===== src/rtl/aes128_key_sched_ctrl_pkg.sv =====
// aes128_key_sched_ctrl_pkg: AES S-box, FSM state encoding and the Rcon xtime step
package aes128_key_sched_ctrl_pkg;
   localparam int NR_MAX = 10;
   typedef enum logic [2:0] {IDLE, LOAD, GWAIT, EXPAND, FIN} state_t;
   localparam logic [0:255][7:0] SBOX = {
      128'h637c777bf26b6fc53001672bfed7ab76,
      128'hca82c97dfa5947f0add4a2af9ca472c0,
      128'hb7fd9326363ff7cc34a5e5f171d83115,
      128'h04c723c31896059a071280e2eb27b275,
      128'h09832c1a1b6e5aa0523bd6b329e32f84,
      128'h53d100ed20fcb15b6acbbe394a4c58cf,
      128'hd0efaafb434d338545f9027f503c9fa8,
      128'h51a3408f929d38f5bcb6da2110fff3d2,
      128'hcd0c13ec5f974417c4a77e3d645d1973,
      128'h60814fdc222a908846eeb814de5e0bdb,
      128'he0323a0a4906245cc2d3ac629195e479,
      128'he7c8376d8dd54ea96c56f4ea657aae08,
      128'hba78252e1ca6b4c6e8dd741f4bbd8b8a,
      128'h703eb5664803f60e613557b986c11d9e,
      128'he1f8981169d98e949b1e87e9ce5528df,
      128'h8ca1890dbfe6426841992d0fb054bb16
   };
   function automatic logic [7:0] xtime(input logic [7:0] b);
      return {b[6:0], 1'b0} ^ (b[7] ? 8'h1b : 8'h00);
   endfunction
endpackage


===== src/rtl/aes128_key_sched_ctrl_g_word.sv =====
// aes128_key_sched_ctrl_g_word: registered RotWord/SubWord/Rcon stage of the key schedule
module aes128_key_sched_ctrl_g_word
   import aes128_key_sched_ctrl_pkg::*;
(
   input  logic        clk,
   input  logic        en,
   input  logic [31:0] word,
   input  logic [7:0]  rcon,
   output logic [31:0] g
);
   logic [31:0] r;
   always_ff @(posedge clk) if (en) r <= word;
   // Rcon is added in GF(2), so it is an XOR onto the rotated first byte
   assign g = {SBOX[r[23:16]] ^ rcon, SBOX[r[15:8]], SBOX[r[7:0]], SBOX[r[31:24]]};
endmodule


===== src/rtl/aes128_key_sched_ctrl.sv =====
// aes128_key_sched_ctrl: sequences AES-128 key expansion and stores all round keys
module aes128_key_sched_ctrl
   import aes128_key_sched_ctrl_pkg::*;
#(
   parameter int NR       = NR_MAX,
   parameter bit STORE_EN = 1'b1
) (
   input  logic         clk,
   input  logic         rst_n,
   input  logic         start,
   input  logic [127:0] key_in,
   output logic         busy,
   output logic         done,
   output logic         rk_valid,
   output logic [3:0]   rk_round,
   output logic [127:0] rk_out,
   input  logic [3:0]   rd_idx,
   output logic [127:0] rd_key
);
   localparam logic [3:0] LAST = 4'(NR);
   state_t state, nxt;
   logic accept, load, step, fin;
   logic [127:0] w, w_nxt;
   logic [3:0] round, rnd_nxt;
   logic [7:0] rcon;
   logic [NR:0] mask;
   logic [31:0] g;
   assign rnd_nxt = round + 4'd1;
   assign w_nxt[127:96] = w[127:96] ^ g;
   assign w_nxt[95:64]  = w[95:64] ^ w_nxt[127:96];
   assign w_nxt[63:32]  = w[63:32] ^ w_nxt[95:64];
   assign w_nxt[31:0]   = w[31:0] ^ w_nxt[63:32];
   aes128_key_sched_ctrl_g_word u_g (
      .clk  (clk),
      .en   (load | step),
      .word (load ? w[31:0] : w_nxt[31:0]),
      .rcon (rcon),
      .g    (g)
   );
   always_ff @(posedge clk or negedge rst_n)
      if (!rst_n) state <= IDLE;
      else state <= nxt;
   always_comb begin
      nxt = state;
      accept = 1'b0;
      load = 1'b0;
      step = 1'b0;
      fin = 1'b0;
      case (state)
         IDLE:    begin accept = start && !busy; nxt = accept ? LOAD : IDLE; end
         LOAD:    begin load = 1'b1; nxt = GWAIT; end
         GWAIT:   nxt = EXPAND;
         EXPAND:  begin step = 1'b1; nxt = (rnd_nxt == LAST) ? FIN : GWAIT; end
         FIN:     begin fin = 1'b1; nxt = IDLE; end
         default: nxt = IDLE;
      endcase
   end
   // busy stays high through the done cycle, so a start seen then is ignored
   always_ff @(posedge clk or negedge rst_n)
      if (!rst_n) begin
         busy <= 1'b0;
         done <= 1'b0;
         rk_valid <= 1'b0;
         rk_round <= '0;
         rk_out <= '0;
         w <= '0;
         round <= '0;
         rcon <= 8'h01;
         mask <= '0;
      end else begin
         busy <= accept ? 1'b1 : (done ? 1'b0 : busy);
         done <= fin;
         rk_valid <= load | step;
         if (accept) begin
            w <= key_in;
            rcon <= 8'h01;
            round <= '0;
            mask <= '0;
         end
         if (load) begin
            rk_round <= '0;
            rk_out <= w;
            mask[0] <= 1'b1;
         end
         if (step) begin
            w <= w_nxt;
            rk_out <= w_nxt;
            rk_round <= rnd_nxt;
            round <= rnd_nxt;
            rcon <= xtime(rcon);
            mask[rnd_nxt] <= 1'b1;
         end
      end
   if (STORE_EN) begin : g_store
      logic [127:0] keys [NR+1];
      always_ff @(posedge clk)
         if (load) keys[0] <= w;
         else if (step) keys[rnd_nxt] <= w_nxt;
      assign rd_key = (rd_idx <= LAST && mask[rd_idx]) ? keys[rd_idx] : '0;
   end else begin : g_nostore
      assign rd_key = '0;
   end
endmodule


===== config.mk =====
export PLATFORM = asap7
export DESIGN_NAME = aes128_key_sched_ctrl
export DESIGN_NICKNAME = d
export VERILOG_FILES = /design/src/rtl/aes128_key_sched_ctrl_pkg.sv /design/src/rtl/aes128_key_sched_ctrl_g_word.sv /design/src/rtl/aes128_key_sched_ctrl.sv
export SDC_FILE = /design/constraint.sdc
export NUM_CORES = 2
export LEC_CHECK = 0
export BUFFER_PORTS_ARGS = -buffer_cell BUFx2_ASAP7_75t_R
export CAP_MARGIN = 20
export CORE_MARGIN = 2
export CORE_UTILIZATION = 47
export CORNER = TC
export CTS_CLUSTER_DIAMETER = 25
export DETAILED_ROUTE_END_ITERATION = 7
export PLACE_DENSITY_LB_ADDON = 0.05
export SLEW_MARGIN = 10
export SYNTH_ARGS = -nofsm -noshare
export SYNTH_HDL_FRONTEND = slang
export SYNTH_HIERARCHICAL = 1
export SYNTH_MINIMUM_KEEP_SIZE = 0
export SYNTH_SLANG_ARGS = --single-unit

===== constraint.sdc =====
# times in ps, capacitances in fF
create_clock -name clk -period 620 [get_ports clk]
set_clock_uncertainty 15 [all_clocks]
set_input_delay 62 -clock clk [delete_from_list [all_inputs] [get_ports clk]]
set_output_delay 62 -clock clk [all_outputs]
set_load 1 [all_outputs]

After elaboration in Yosys (flattened, before gate mapping) --
Memories as Yosys holds them, arrays and structs flattened. Cells that the tools add are included.
Operators by class: add/sub/neg operators 1, $mul 0, divide/modulo/power cells 0, order comparisons 8, eq/ne operators 5, shifts and indexed selects 0, mux-type cells 45, bitwise operators 12, reductions and logical operators 9
Operators with widths (count):
- 2-to-1 mux 128 bit | 6
- OR reduction 128 bit | 1
- bitwise XOR 32 bit | 4
- 2-to-1 mux 8 bit | 10
- greater-or-equal comparator 9 bit, second input constant | 4
- inverter 8 -> 9 bit | 4
- 2-to-1 mux 32 bit | 1
- 2-to-1 mux 11 bit | 2
- 2-to-1 mux 4 bit | 5
- 2-to-1 mux 1 bit | 16
- one-hot mux 3 bit (4 select lines) | 1
- OR 11 bit | 1
- less-than comparator 4 x 5 -> 1 bit, second input constant | 2
- bitwise XOR 8 x 5 -> 8 bit | 1
- bitwise XOR 8 bit | 1
- == test 3 x 2 -> 1 bit, second input constant | 2
- nonzero test 2 bit | 3
- 2-to-1 mux 5 bit | 1
- adder 4 x 1 -> 4 bit, second input constant | 1
- binary-select mux 1 bit (select 4 bit) | 1
- demux 1 bit (select 4 bit) | 1
- == test 4 bit, second input constant | 1
- greater-or-equal comparator 4 x 1 -> 1 bit, second input constant | 1
- less-or-equal comparator 4 bit, second input constant | 1
- other kinds (7) | 9
Storage, ports and cells: bits in registers 321, bits in latches 0, RAM bits 1408, ROM bits 8192, bits of input ports 135, output and inout bits 263, word-level logic and storage cells 96, memories 5
Memories:
- (name not given) | words 256, width 8, rd ports 1, clocked after memory_dff 0, write ports 0, line aes128_key_sched_ctrl_g_word.sv:14 | assign g = {SBOX[r[23:16]] ^ rcon, SBOX[r[15:8]], SBOX[r[7:0]], SBOX[r[31:24]]};
- (name not given) | words 256, width 8, rd ports 1, clocked after memory_dff 0, write ports 0, line aes128_key_sched_ctrl_g_word.sv:14
- (name not given) | words 256, width 8, rd ports 1, clocked after memory_dff 0, write ports 0, line aes128_key_sched_ctrl_g_word.sv:14
- (name not given) | words 256, width 8, rd ports 1, clocked after memory_dff 0, write ports 0, line aes128_key_sched_ctrl_g_word.sv:14
- g_store.keys | words 11, width 128, rd ports 1, clocked after memory_dff 0, write ports 1, line aes128_key_sched_ctrl.sv:95 | logic [127:0] keys [NR+1];

Longest topological paths before layout --
word-level depth 10, gate-level depth with buffers 17, gate-level depth less buffers 14

Cells and area by module --
The synthesis kept the hierarchy.
Modules (own cells, without submodules):
- aes128_key_sched_ctrl | instances 1, cells each 8769, area each 1187.235 um^2, seq. area each 520.127 um^2
- aes128_key_sched_ctrl_g_word | instances 1, cells each 2247, area each 226.486 um^2, seq. area each 9.331 um^2

Least setup slack after synthesis --
OpenSTA, ideal clock, no wires.
path kind reg2reg, start point reg u_g.r[16], end point reg u_g.r[24], library setup time 20.0 ps, data arrival time 540.0 ps, data required time 585.0 ps, slack 45.0 ps, cell stages (with the launch flop) 16, path buffers 2, period minus slack after synthesis 575.0 ps, path through DFFHQNx1 -> BUFx2 -> OR3x1 -> OA211x2 -> OA211x2 -> OA211x2 -> OR3x1 -> OA211x2 -> XOR2x2 -> XNOR2x2 -> XNOR2x1 -> XNOR2x2 -> XNOR2x2 -> BUFx3 -> AO21x1 -> AO21x1
On the way: cells in the longest elaborated chain, start to end 10
RTL lines:
- from (decl) | line aes128_key_sched_ctrl_g_word.sv:11 | logic [31:0] r;
- from (signal assigned) | line aes128_key_sched_ctrl_g_word.sv:12 | always_ff @(posedge clk) if (en) r <= word;
- inverter 8 -> 9 bit (implied by the code) | line aes128_key_sched_ctrl_g_word.sv:14
- memory read (256 x 8 bit)
- 2-to-1 mux 8 bit (implied by the code) (2 in a row) | line aes128_key_sched_ctrl_g_word.sv:14
- bitwise XOR 8 bit | line aes128_key_sched_ctrl_g_word.sv:14
- via g[24] | line aes128_key_sched_ctrl.sv:27 | logic [31:0] g;
- bitwise XOR 32 bit | line aes128_key_sched_ctrl.sv:29 | assign w_nxt[127:96] = w[127:96] ^ g;
- bitwise XOR 32 bit | line aes128_key_sched_ctrl.sv:30 | assign w_nxt[95:64] = w[95:64] ^ w_nxt[127:96];
- bitwise XOR 32 bit | line aes128_key_sched_ctrl.sv:31 | assign w_nxt[63:32] = w[63:32] ^ w_nxt[95:64];
- bitwise XOR 32 bit | line aes128_key_sched_ctrl.sv:32 | assign w_nxt[31:0] = w[31:0] ^ w_nxt[63:32];
- 2-to-1 mux 32 bit | line aes128_key_sched_ctrl.sv:36 | .word (load ? w[31:0] : w_nxt[31:0]),
The timed path passes the listed nets, and every way through them passes these cells. The select of a mux whose other input is x is not followed. A chain may end at the register's enable or synchronous reset.

Final worst setup path --
start point reg u_g.r[18], end point reg rk_out[56]
On the way: cells in the longest elaborated chain, start to end 9
RTL lines:
- inverter 8 -> 9 bit (implied by the code) | line aes128_key_sched_ctrl_g_word.sv:14
- memory read (256 x 8 bit)
- 2-to-1 mux 8 bit (implied by the code) (2 in a row) | line aes128_key_sched_ctrl_g_word.sv:14
- bitwise XOR 8 bit | line aes128_key_sched_ctrl_g_word.sv:14
- via g[24] | line aes128_key_sched_ctrl.sv:27
- bitwise XOR 32 bit | line aes128_key_sched_ctrl.sv:29
- bitwise XOR 32 bit | line aes128_key_sched_ctrl.sv:30
- bitwise XOR 32 bit | line aes128_key_sched_ctrl.sv:31
- 2-to-1 mux 128 bit | line aes128_key_sched_ctrl.sv:85 | if (step) begin
- to (signal assigned) | line aes128_key_sched_ctrl.sv:82 | rk_out <= w;
- to (signal assigned) | line aes128_key_sched_ctrl.sv:87 | rk_out <= w_nxt;
- to (decl) | line aes128_key_sched_ctrl.sv:16 | output logic [127:0] rk_out,
The timed path passes the listed nets, and every way through them passes these cells. The select of a mux whose other input is x is not followed.

==> results.yml <==
run_status:
  status: "finished with violations"
  failed_checks: "negative setup slack"
clocking:
  cts_num_sinks: 1729
  clk-insertion-delay-late_ps: 130
  clkSlewWorstSetupHoldPaths_ps: 18
  htree_levels: 3
  cts_made_buffers: 103
  cts_tree: "done"
  max-clock-path-buffers: 4
  clk_root_buffer_cell: "BUFx16f_ASAP7_75t_R"
setup_path:
  cp-start-kind: "flop"
  worstPathCellList: "BUFx12f > AND2x2 > AO32x1 > OR5x1 > AND4x1 > OR3x1 > OA211x2 > XOR2x2 > XNOR2x2 > XNOR2x1 > BUFx3 > AND2x2 > XNOR2x2 > AO21x1"
  critical_path.slowest_cell: "DFFHQNx2_ASAP7_75t_R"
  worstPathRequired_ps: 706
  crit_path_max_incr_delay_ps: 73
  r2r-start: "u_g/r[18]$_DFFE_PP_"
  critPathMaxFanout: 54
  timing.reg2reg.setup_slack_ps: -3
  arrival_ps: 709
  critPathKind: "flop to flop"
  timing.rr.end: "rk_out[56]$_DFFE_PN0P_"
  r2r_cells: 14
  worst_setup_path_end_kind: "flop"
logic_synthesis:
  yosysUniqueCellTypes: 53
  synth-main-ff-cell: "DFFHQNx1_ASAP7_75t_R"
  synthCells: 11000
  seq_total_area_yosys: 0.375
  ys_ff_latch: 1729
  syn_area_um2: 1410
  yosysWarningCount: 33
  avgSynthCellArea_um2: 0.128
  async_flop_share: 0.167
global_routing:
  number_of_global_route_vias_before_repair: 93400
  largest_net_degree_at_the_start_of_global_routing: 125
  global_route.usage.total: 0.153
  grt_pass1_wl_mm: 64.3
  globalRouteOverflowTotal: 0
detailed_routing:
  vias_per_cell: 8.91
  drc: 0
  drt-total-wl_mm: 46.9
  dr.first_iter.drc_count: 2727
  detailroute.wirelength.m4_mm: 6.36
  wire_per_inst_um: 3.74
  routedLengthm2_mm: 16.8
  detail_route.first_pass.iterations: 5
  vias: 112000
  route.antenna.remaining_nets: 0
  routed-wl-m3_mm: 22.2
final_layout:
  antenna_cells_inserted: 0
  flow.area_growth_from_synthesis_pct: 9.77
  n_fill_cell: 15300
  fin_nets: 12000
  regArea_um2: 530
  post_route_cells_drive_above_1_share: 0.387
  multiInputGateArea_um2: 780
timing:
  setup_slack_ps: -2.91
  final_min_period_over_clock_period: 1.00
  clock.fmax_ghz: 1.61
  rsz_0062_raised_after_global_routing: "true"
  timing.final.crit_period_ps: 623
  slew-limit-headroom: 0.00728
  worst-slew-pin-transition_ps: 318
  final-max-slew-violation-count: 0
  report.final.hold_viol_count: 0
  finalSetupViolations: 6
floorplan:
  die_height_um: 58.8
  io-pin-count: 398
  die-area_um2: 3460
  core_area_um2: 2990
  fp-row-count: 202
  initial_core_util: 0.473
  die_w_um: 58.8
place:
  port_buffers: 397
  place_congestion: 0.663
  pre_cts_ws_ps: -4.66
  dpl.hpwl_mm: 31.3
min_path:
  hold_end: "w[8]$_DFFE_PN0P_"
  worstHoldStart: "key_in[8]"
  min_delay_path_depth: 6
  hold_path.class: "primary input to flop"
run:
  cap_violations: 0
==> state kept, by name (all words and copies together), names as in the netlist <==
signal and cells:
u_g/r 32, g_store.keys 1408, rk_round 4, rk_valid 1
w 128, round 4, mask 11, rcon 8
state 3, rk_out 128, done 1, busy 1
==> how the worst max path moves through the flow <==
stage	startpoint	endpoint	slack, ps	cells after the start
4_1_cts	u_g/r[10]$_DFFE_PP_	g_store.keys[10][17]$_DFFE_PP_	-0.4	15
3_3_place_gp	u_g/r[9]$_DFFE_PP_	u_g/r[20]$_DFFE_PP_	-9	15
3_5_place_dp	u_g/r[9]$_DFFE_PP_	u_g/r[20]$_DFFE_PP_	-5	15
5_1_grt	u_g/r[12]$_DFFE_PP_	u_g/r[18]$_DFFE_PP_	-9	16
2_1_floorplan	u_g/r[16]$_DFFE_PP_	u_g/r[24]$_DFFE_PP_	45	15
6_report	u_g/r[18]$_DFFE_PP_	rk_out[56]$_DFFE_PN0P_	-3	14
==> final cells by class <==
cell class / instances / share of cell area
Clock buffer: 159 / 0.0358
Clock inverter: 30 / 0.00210
Inverter: 357 / 0.0104
Multi-Input combinational cell: 7827 / 0.503
Sequential cell: 1729 / 0.341
Tap cell: 608 / 0.0114
Tie cell: 289 / 0.00815
Timing Repair Buffer: 1558 / 0.0880
==> through the flow <==
| stage | cell area, um^2 | setup TNS (ps) | hold WS (ps) | util | cells |
|---|---|---|---|---|---|
| after global placement | 1440 | -31.3 | 37.5 | 0.481 | 11700 |
| after detailed placement | 1440 | -13.6 | 38.1 | 0.481 | 11700 |
| after global routing | 1550 | -82.4 | 9.38 | 0.520 | 12600 |
| after CTS | 1540 | -0.364 | 0.111 | 0.516 | 12500 |
| after floorplan | 1430 | 0 | 20.3 | - | 11300 |
| final | 1550 | -8.29 | 19.4 | 0.520 | 12600 |
==> logic make-up after synthesis <==
| family | after synthesis | share of synthesized area |
|---|---|---|
| AO/OA/AOI/OAI | 4220 | 0.313 |
| AND/OR/NAND/NOR | 3350 | 0.209 |
| flip-flops | 1729 | 0.375 |
| buffers and inverters | 1464 | 0.0752 |
| XOR/XNOR | 249 | 0.0285 |
| adder cells (fa/ha/maj) | 3 | 0.000278 |
| other | 1 | 0.0000309 |
==> critical path, delay by kind of cell (launching register included) <==
kind | cells | cell delay [ps]
AOI/OAI and AO/OA | 3 | 101
xor gates and xnor gates | 4 | 158
buffers and inverters | 2 | 62
DFF | 1 | 73
and+or+nand+nor | 5 | 159
==> synth_stat cells (4+ instances only) <==
library cell | number | area (um^2)
BUFx12f_ASAP7_75t_R | 13 | 3.41
AND4x1_ASAP7_75t_R | 34 | 3.47
OR5x1_ASAP7_75t_R | 8 | 0.933
OA211x2_ASAP7_75t_R | 294 | 34.3
OR3x1_ASAP7_75t_R | 141 | 12.3
AND2x2_ASAP7_75t_R | 1048 | 91.7
DFFHQNx1_ASAP7_75t_R | 1440 | 420
OR2x2_ASAP7_75t_R | 40 | 3.50
XNOR2x1_ASAP7_75t_R | 21 | 3.67
BUFx6f_ASAP7_75t_R | 21 | 3.06
AOI221x1_ASAP7_75t_R | 5 | 1.02
INVx1_ASAP7_75t_R | 346 | 15.1
BUFx4f_ASAP7_75t_R | 43 | 5.02
AO222x2_ASAP7_75t_R | 13 | 2.27
OAI21x1_ASAP7_75t_R | 85 | 9.91
INVx2_ASAP7_75t_R | 10 | 0.583
BUFx2_ASAP7_75t_R | 763 | 55.6
AO32x1_ASAP7_75t_R | 93 | 10.8
AOI22x1_ASAP7_75t_R | 269 | 39.2
OA222x2_ASAP7_75t_R | 11 | 1.92
AOI21x1_ASAP7_75t_R | 190 | 22.2
AO21x2_ASAP7_75t_R | 4 | 0.408
OAI22x1_ASAP7_75t_R | 16 | 2.33
AND3x1_ASAP7_75t_R | 214 | 18.7
NAND2x1_ASAP7_75t_R | 1058 | 92.6
DFFASRHQNx1_ASAP7_75t_R | 289 | 110
AO221x1_ASAP7_75t_R | 216 | 31.5
OA21x2_ASAP7_75t_R | 1152 | 118
AO22x1_ASAP7_75t_R | 34 | 4.46
XNOR2x2_ASAP7_75t_R | 219 | 35.1
OA22x2_ASAP7_75t_R | 9 | 1.31
AOI211x1_ASAP7_75t_R | 22 | 3.85
XOR2x2_ASAP7_75t_R | 9 | 1.44
AO21x1_ASAP7_75t_R | 1795 | 157
BUFx3_ASAP7_75t_R | 266 | 23.3
OR4x1_ASAP7_75t_R | 28 | 2.86
NOR2x1_ASAP7_75t_R | 771 | 67.4
==> per-layer routing <==
metal  vias up  part of all wire  track usage
M1       39100                 -            -
M2       62900              0.36        0.351
M3        8848              0.47        0.306
M4         924              0.14       0.0583
M5          10             0.034       0.0317
M6           0           0.00026            0
M7           -                 0            0
==> repair_timing <==
item,CTS,global route
resized for setup,8,65
setup buffers,3,51
hold buffers,610,0
setup endpoints to repair,25,173
gates cloned,0,14
hold endpoints to repair,349,0
pin swaps,4,30
==> cell usage in the layout (no fill, tap or decap), types with 131 or more instances in the layout <==
cell | netlist | final
BUFx2_ASAP7_75t_R | 763 | 1012
DFFASRHQNx1_ASAP7_75t_R | 289 | 289
OA211x2_ASAP7_75t_R | 294 | 294
AOI22x1_ASAP7_75t_R | 269 | 269
AO221x1_ASAP7_75t_R | 216 | 216
DFFHQNx1_ASAP7_75t_R | 1440 | 1420
BUFx6f_ASAP7_75t_R | 21 | 131
AO21x1_ASAP7_75t_R | 1795 | 1792
TIEHIx1_ASAP7_75t_R | 1 | 289
AND3x1_ASAP7_75t_R | 214 | 214
AND2x2_ASAP7_75t_R | 1048 | 1039
BUFx3_ASAP7_75t_R | 266 | 374
INVx1_ASAP7_75t_R | 346 | 341
OR3x1_ASAP7_75t_R | 141 | 140
NAND2x1_ASAP7_75t_R | 1058 | 1051
XNOR2x2_ASAP7_75t_R | 219 | 219
NOR2x1_ASAP7_75t_R | 771 | 763
OA21x2_ASAP7_75t_R | 1152 | 1152
AOI21x1_ASAP7_75t_R | 190 | 190
Power is left out: the tool's default activity adds up to more than one toggle a clock period on the data nets, which glitch-free logic cannot reach.
